==> src/rtl/rr_mux_pkg.sv <==
// ---------------------------------------------------------------------------
// rr_mux_pkg: shared state encoding and channel-index width helper.   Rev 1.0
// ---------------------------------------------------------------------------
`default_nettype none

package rr_mux_pkg;

  typedef enum logic [0:0] {
    IDLE   = 1'b0,
    LOCKED = 1'b1
  } state_t;

  // Channel index is at least one bit so a single-channel build still has a port.
  function automatic int ch_width(input int n);
    return (n <= 1) ? 1 : $clog2(n);
  endfunction

endpackage

`default_nettype wire

==> src/rtl/rr_arbiter.sv <==
// ---------------------------------------------------------------------------
// rr_arbiter: combinational rotate-priority pick starting after last_grant. Rev 1.0
// ---------------------------------------------------------------------------
`default_nettype none

module rr_arbiter
  import rr_mux_pkg::*;
#(
  parameter int  NUM_CH = 4,
  localparam int CH_W   = ch_width(NUM_CH)
) (
  input  logic [NUM_CH-1:0] req,
  input  logic [CH_W-1:0]   last_grant,
  output logic [CH_W-1:0]   grant,
  output logic              any_req
);

  logic            upper_hit;
  logic [CH_W-1:0] upper_idx;
  logic [CH_W-1:0] lower_idx;

  // Scan downward so the lowest index in each half wins; the half above
  // last_grant has priority, otherwise wrap to the lowest requester.
  always_comb begin
    upper_hit = 1'b0;
    upper_idx = '0;
    lower_idx = '0;
    for (int i = NUM_CH - 1; i >= 0; i--) begin
      if (req[i]) begin
        if (CH_W'(i) > last_grant) begin
          upper_hit = 1'b1;
          upper_idx = CH_W'(i);
        end else begin
          lower_idx = CH_W'(i);
        end
      end
    end
  end

  assign grant   = upper_hit ? upper_idx : lower_idx;
  assign any_req = |req;

endmodule

`default_nettype wire

==> src/rtl/rr_stream_mux.sv <==
// ---------------------------------------------------------------------------
// rr_stream_mux: packet-locked round-robin N:1 valid/ready stream mux.  Rev 1.0
// ---------------------------------------------------------------------------
`default_nettype none

module rr_stream_mux
  import rr_mux_pkg::*;
#(
  parameter int  NUM_CH = 4,
  parameter int  DATA_W = 8,
  localparam int CH_W   = ch_width(NUM_CH)
) (
  input  logic                     clk,
  input  logic                     rst,
  input  logic [NUM_CH-1:0]        in_valid,
  input  logic [NUM_CH*DATA_W-1:0] in_data,
  input  logic [NUM_CH-1:0]        in_last,
  output logic [NUM_CH-1:0]        in_ready,
  output logic                     out_valid,
  output logic [DATA_W-1:0]        out_data,
  output logic                     out_last,
  output logic [CH_W-1:0]          out_ch,
  input  logic                     out_ready,
  output logic                     busy
);

  state_t          state;
  logic [CH_W-1:0] grant;
  logic [CH_W-1:0] last_grant;
  logic [CH_W-1:0] arb_grant;
  logic            arb_any;
  logic            xfer;
  logic [DATA_W-1:0] ch_data [NUM_CH];

  for (genvar g = 0; g < NUM_CH; g++) begin : g_unpack
    assign ch_data[g] = in_data[g*DATA_W +: DATA_W];
  end

  rr_arbiter #(
    .NUM_CH(NUM_CH)
  ) u_arb (
    .req       (in_valid),
    .last_grant(last_grant),
    .grant     (arb_grant),
    .any_req   (arb_any)
  );

  always_comb begin
    in_ready = '0;
    if (state == LOCKED) begin
      in_ready[grant] = ~out_valid | out_ready;
    end
  end

  assign xfer = (state == LOCKED) & in_valid[grant] & in_ready[grant];
  assign busy = (state == LOCKED) | out_valid;

  always_ff @(posedge clk or posedge rst) begin
    if (rst) begin
      state      <= IDLE;
      grant      <= '0;
      last_grant <= CH_W'(NUM_CH - 1);
      out_valid  <= 1'b0;
      out_data   <= '0;
      out_last   <= 1'b0;
      out_ch     <= '0;
    end else begin
      case (state)
        IDLE: begin
          if (arb_any) begin
            grant <= arb_grant;
            state <= LOCKED;
          end
        end
        LOCKED: begin
          // The lock is held until the end-of-packet beat is accepted.
          if (xfer && in_last[grant]) begin
            state      <= IDLE;
            last_grant <= grant;
          end
        end
        default: state <= IDLE;
      endcase

      if (xfer) begin
        out_valid <= 1'b1;
        out_data  <= ch_data[grant];
        out_last  <= in_last[grant];
        out_ch    <= grant;
      end else if (out_ready) begin
        out_valid <= 1'b0;
      end
    end
  end

endmodule

`default_nettype wire

==> config.mk <==
export PLATFORM = ihp-sg13g2
export DESIGN_NAME = rr_stream_mux
export DESIGN_NICKNAME = d
export VERILOG_FILES = /design/src/rtl/rr_mux_pkg.sv /design/src/rtl/rr_arbiter.sv /design/src/rtl/rr_stream_mux.sv
export SDC_FILE = /design/constraint.sdc
export NUM_CORES = 1
export LEC_CHECK = 0
export ABC_AREA = 0
export BUFFER_PORTS_ARGS = -buffer_cell sg13g2_buf_2
export CORE_MARGIN = 22
export CORE_UTILIZATION = 40
export CTS_BUF_LIST = sg13g2_buf_4
export DETAILED_ROUTE_END_ITERATION = 8
export GPL_TIMING_DRIVEN = 0
export PLACE_DENSITY = 0.71
export SYNTH_ARGS = -nofsm -noshare
export SYNTH_HDL_FRONTEND = slang
export SYNTH_SLANG_ARGS = --single-unit
==> constraint.sdc <==
create_clock -name clk -period 1.1 [get_ports clk]
set_input_delay 0.165 -clock clk [delete_from_list [all_inputs] [get_ports clk]]
set_output_delay 0.165 -clock clk [all_outputs]
set_load 0.02 [all_outputs]
==> impl_metrics.py, run 1 <==
metrics = {
    "final_layout": {
        "diodes": 0,
        "drive_above_1_share_pct": 48.4,
        "final_core_utilization_pct": 59.4,
        "final_nets": 201,
        "flow.area_growth_from_synthesis_pct": 40.5,
    },
    "floorplan": {
        "ioPinCount": 60,
        "tapCellCount": 0,
        "fp.dieH_um": 112,
        "num_rows": 17,
        "initial_utilization_pct": 42.3,
        "coreArea_um2": 4350,
        "dieArea_um2": 12500,
        "die_w_um": 112,
    },
    "setup_path": {
        "cp-start-kind": "register",
        "crit_chain": "buf_2, mux4_1, nand3_1, buf_1, nand2b_2, mux2_1",
        "r2r_end": "last_grant[0]",
        "crit_fanout": 4,
        "max_stage_delay_ns": 0.19,
        "reg2reg_slack_ns": 0.07,
        "required_ns": 1.17,
        "slowest_stage": "dfrbpq_2",
        "cp-end-kind": "register",
        "cp_num_buf_inv": 2,
        "critPathTopFamily": "multiplexers",
        "worstRegToRegCells": 6,
        "crit_type": "reg -> reg",
        "critical_path_arrival_ns": 1.11,
        "critPathLaunch": "grant[0]",
        "worstReg2RegStart": "grant[0]",
    },
    "sta": {
        "slew_headroom_pct": 90.9,
        "hold_viol": 0,
        "max_clock_freq_mhz": 968,
        "skew_ns": 0.00212,
        "rsz0062_at_grt": "no",
        "period_share_pct": 94.0,
        "setup_violations": 0,
        "drv_fanout": 0,
        "period_needed_ns": 1.03,
        "worst_pin_slew_ns": 0.228,
        "drv_slew": 0,
        "setup_slack_ns": 0.0665,
    },
    "place": {
        "place_hpwl_um": 4270,
        "place.gp.congestion": 0.564,
        "dp_slack_ns": -0.204,
        "io_buffers": 59,
    },
    "grt": {
        "grt_pass1_wl_um": 7330,
        "track_usage_pct": 5.64,
        "overflow": 0,
        "antenna_found_initial": 0,
        "grt_max_degree": 9,
        "grt_pass1_vias": 948,
    },
    "min_path": {
        "min_path_cells": 3,
        "whs_endpoint": "out_valid",
        "hold_path_class": "in -> reg",
        "hp-start": "out_ready",
    },
    "routing": {
        "post_drt_wl_per_cell_um": 32.0,
        "wirelength_um": 5080,
        "dr_wl_metal3_um": 1950,
        "wl_metal2_um": 3050,
        "avgViaCountPerCell": 5.66,
        "drt-initial-drc-count": 81,
        "wl_metal4_um": 77,
        "ant_nets": 0,
        "drc": 0,
        "drt_first_pass_iters": 4,
        "route.vias.total": 900,
    },
    "pwr": {
        "vdd_drop_max_uv": 26100,
        "powerDensity_nw_per_um2": 1350,
        "p_leak_uw": 0.131,
        "total_power_uw": 3490,
    },
    "clock_network": {
        "clockRootBuffer": "buf_4",
        "cts_tree": "done",
        "clock_latency_ns": 0.19,
        "htree_levels": 2,
        "numClockSinks": 17,
        "numCtsBuffers": 5,
        "cts_buffer_depth": 2,
        "path_clk_slew_ns": 0.04,
    },
    "synthesis": {
        "ys.flop_type": "dfrbpq_1",
        "synth_cell_type_count": 20,
        "syn_inst": 83,
        "synth.area.top_cells": "dfrbpq_1 (45%), mux4_1 (21%), mux2_1 (14%), nand2_1 (2.4%), a21oi_1 (2.0%)",
        "yosys_warnings": 1,
        "yosysMostFrequentCell": "dfrbpq_1",
        "synth_top_area_share_pct": 45.3,
        "syn_area_um2": 1840,
        "synth_area_leader_cell": "dfrbpq_1",
        "synth.avg_cell_area_um2": 22.2,
        "synth_nets": 126,
        "ys_top_cells_by_count": "dfrbpq_1 (17), mux2_1 (14), mux4_1 (10)",
        "synth-seq-area-share_pct": 45.3,
        "synth_seq_cells": 17,
    },
    "run": {
        "drv_cap": 0,
    },
    "outcome": {
        "status": "completed",
    },
}
## kinds of logic (layout without fill, tap and decap cells)
logic type             count (synthesis)  after routing  synth area share [%]
buffers and inverters                  9             85                  4.14
AOI/OAI and AO/OA                     11             11                  6.01
muxes                                 24             24                  34.5
and+or+nand+nor                       22             22                  10.1
DFF                                   17             17                  45.3
## worst max-delay path by stage
stage                     cells past startpoint  slack (ns)       endpoint
final                                         6        0.07  last_grant[0]
after global routing                          4       0.001    in_ready[2]
after CTS                                     6      -0.007  last_grant[1]
after global placement                        4       -0.05    out_data[4]
after floorplan                               5        0.07  last_grant[1]
after detailed placement                      6       -0.20    in_ready[3]
## through the flow
stage | cells | instance area [um2] | hold WS (ns) | setup TNS [ns]
3_5_place_dp | 147 | 2410 | 0.277 | -1.79
5_1_grt | 159 | 2590 | 0.247 | 0
3_3_place_gp | 142 | 2380 | 0.273 | -0.430
4_1_cts | 161 | 2600 | 0.219 | -0.0162
2_1_floorplan | 83 | 1840 | 0.318 | 0
6_report | 159 | 2590 | 0.234 | 0
## state kept, by name, summed over array words and instances (netlist names)
register	cells
grant	2
last_grant	2
out_ch	2
out_data	8
out_last	1
out_valid	1
state	1
## tightest hold or removal path: cells and delay by family
kind                   cells  cell delay (ns)
buffers and inverters      1             0.05
AND/OR/NAND/NOR            2             0.17
## what timing repair did
item,CTS,global route
endpoints found under the setup margin,15,10
setup buffers,7,0
resized for setup,13,4
hold buffers,0,0
pin swaps,0,0
## layer usage
metal   track usage, %  vias up  share of wire (%)
Metal1               -      482                  -
Metal2            16.7      401                 60
Metal3            7.18       17                 38
Metal4               0        0                1.5
Metal5               0        -                  0
## power by group
| group | internal (uW) | switching, uW |
|---|---|---|
| registers | 1280 | 145 |
| clock network | 175 | 151 |
| logic | 998 | 739 |
## cells in the final DEF, fill, tap and decap left out, types with 4 or more instances in the layout
cell       n
buf_2     62
dfrbpq_1  15
mux2_1    14
mux4_1    10
buf_1      7
buf_4      7
inv_1      6
nand2_1    5
a21oi_1    4
o21ai_1    4
## final cells by class
class | count | area (um2)
clock inverter | 3 | 16.3
clock buffer | 5 | 72.6
inverter | 4 | 23.6
multi-input combinational | 57 | 947
sequential | 17 | 836
timing repair buffer | 70 | 659
fill | 222 | 1760
buffer | 3 | 30.8
Note: power is estimated with default switching activity, not from simulation.
==> inputs of run 2 (changes only) <==
==> constraint.sdc (replaced) <==
create_clock -name clk -period 1.1 [get_ports clk]
set_input_delay 0.22 -clock clk [delete_from_list [all_inputs] [get_ports clk]]
set_output_delay 0.22 -clock clk [all_outputs]
set_load 0.02 [all_outputs]
==> run 2 against run 1 <==
  * Hold slack improved by 0.029 ns
  * Highest routed layer unchanged
  * Critical path type is now reg -> out
  * Global-route usage increased by 0.067 points
  * Register-to-register slack about the same
  * Critical path depth decreased by 1
  * Final area rose by 2.2%
  * Largest cell class unchanged
  * Worst setup slack worse by 0.0058 ns
==> impl_metrics.py, run 2 (synthesis results as in run 1) <==
metrics = {
    "pwr": {
        "p_int_uw": 2520,
        "powerDensity_nw_per_um2": 1350,
        "p_clk_share_pct": 9.1,
        "p_leak_uw": 0.128,
        "vdd_drop_max_uv": 31800,
        "total_power_uw": 3580,
        "swShare_pct": 29.6,
        "power.switching_uw": 1060,
        "p_comb_share_pct": 51.0,
        "power.share.sequential_pct": 39.9,
    },
    "sta": {
        "setup_violations": 0,
        "skew_ns": 0.00335,
        "slew_headroom_pct": 90.8,
        "hold_viol": 0,
        "worst_pin_slew_ns": 0.229,
        "period_share_pct": 94.5,
        "drv_slew": 0,
        "drv_fanout": 0,
        "max_clock_freq_mhz": 962,
        "period_needed_ns": 1.04,
    },
    "clock_network": {
        "clock_latency_ns": 0.19,
        "path_clk_slew_ns": 0.04,
        "numCtsBuffers": 5,
        "cts_tree": "done",
        "numClockSinks": 17,
        "htree_levels": 2,
        "clockRootBuffer": "buf_4",
        "cts_hold_buf": 0,
        "cts_buffer_depth": 2,
    },
    "grt": {
        "antenna_found_initial": 0,
        "grt_max_degree": 9,
        "grt_pass1_wl_um": 7410,
        "track_usage_pct": 5.71,
        "overflow": 0,
        "grt_pass1_vias": 959,
    },
    "routing": {
        "wirelength_um": 5130,
        "routed.top_layer": "Metal4",
        "drt-initial-drc-count": 84,
        "route.vias.total": 908,
        "avgViaCountPerCell": 5.64,
        "wl_metal2_um": 3120,
        "ant_nets": 0,
        "post_drt_wl_per_cell_um": 31.8,
        "wl_metal4_um": 56,
        "dr_wl_metal3_um": 1950,
        "drt_first_pass_iters": 4,
        "drc": 0,
    },
    "final_layout": {
        "final_cell_mix": "buf_2 (61), dfrbpq_1 (15), mux2_1 (14), mux4_1 (10), buf_1 (9)",
        "design_area_um2": 2640,
        "flow.area_growth_from_synthesis_pct": 43.7,
        "largest_reg_flops": 8,
        "multi_input_area_um2": 953,
        "mostFrequentLayoutCell": "buf_2",
        "final_cells": 161,
        "largest-register": "out_data",
        "diodes": 0,
        "ff_latch_area_um2": 836,
        "final_core_utilization_pct": 60.8,
        "num-fill-cells": 221,
        "drive_above_1_share_pct": 49.1,
        "final_nets": 203,
    },
    "setup_path": {
        "cp_num_buf_inv": 4,
        "critPathTopFamily": "buffers and inverters",
        "critical_path_arrival_ns": 0.82,
        "crit_fanout": 8,
        "cp-start-kind": "register",
        "cp.depth": 5,
        "crit_type": "reg -> out",
        "required_ns": 0.88,
        "crit_chain": "buf_8, buf_16, inv_2, nor3_1, buf_2",
        "worstRegToRegCells": 6,
        "cp-end-kind": "primary output",
        "max_stage_delay_ns": 0.20,
        "slowest_stage": "dfrbpq_2",
    },
    "min_path": {
        "min_path_cells": 3,
        "hold_path_class": "in -> reg",
    },
    "floorplan": {
        "dieArea_um2": 12500,
        "fp.dieH_um": 112,
        "num_rows": 17,
        "ioPinCount": 60,
        "coreArea_um2": 4350,
        "initial_utilization_pct": 42.3,
        "tapCellCount": 0,
        "die_w_um": 112,
    },
    "outcome": {
        "status": "completed",
    },
    "place": {
        "io_buffers": 59,
        "place.gp.congestion": 0.564,
        "place_area_um2": 2410,
        "place_hpwl_um": 4270,
        "place_inst": 147,
    },
    "run": {
        "drv_cap": 0,
    },
}
[run 2: cell types whose count changed in the layout (fill, tap and decap cells not counted)]
cell / before / now
buf_1: 7 / 9
buf_16: 0 / 1
buf_2: 62 / 61
inv_1: 6 / 5
inv_2: 1 / 2
nand2b_1: 2 / 1
nand2b_2: 1 / 2
[run 2: routing by layer]
metal	track usage, %	up-vias
Metal5	0	-
Metal4	0	0
Metal3	7.21	18
Metal2	17.0	402
Metal1	-	488
[run 2: final timing paths]
| check | startpoint | end | slack (ns) |
|---|---|---|---|
| max | grant[0] | in_ready[1] | 0.06 |
| min | out_ready | out_valid | 0.26 |
| max reg2reg | grant[0] | last_grant[0] | 0.07 |
| min reg2reg | out_ch[1] | out_ch[1] | 0.30 |
| max in group asynchronous | rst | out_data[1] | 0.25 |
| min in group asynchronous | rst | out_last | 0.29 |
[run 2: final cells by class]
class | instances | area share, %
plain buffers | 3 | 1.78
clock inverters | 3 | 0.618
multi-input cells | 57 | 36.0
flip-flops and latches | 17 | 31.6
inverters | 4 | 0.961
repair buffers | 72 | 26.2
clock buffers | 5 | 2.75
[run 2: timing repair]
item,CTS,global route
endpoints found under the setup margin,15,15
pin swaps,0,1
resized for setup,17,6
setup buffers,8,1
[run 2: through the flow]
stage / hold slack [ns] / TNS, ns / worst slack, ns
5_1_grt: 0.281 / -0.000650 / -0.000650
3_5_place_dp: 0.277 / -2.11 / -0.259
6_report: 0.263 / 0 / 0.0607
4_1_cts: 0.287 / -0.0141 / -0.00767
2_1_floorplan: 0.318 / 0 / 0.0268
3_3_place_gp: 0.273 / -0.615 / -0.102
[run 2: worst min-delay path: stages]
cell and delay [ns]:
buf_2 0.05, nand2b_2 0.10, nand2_1 0.05
[run 2: power groups by stage]
stage          sequential (uW)  clock [uW]  combinational (uW)
2_1_floorplan             1500           0                1050
3_3_place_gp              1400           0                1590
3_5_place_dp              1410           0                1640
4_1_cts                   1420         330                1800
5_1_grt                   1470         357                1940
6_report                  1430         326                1820
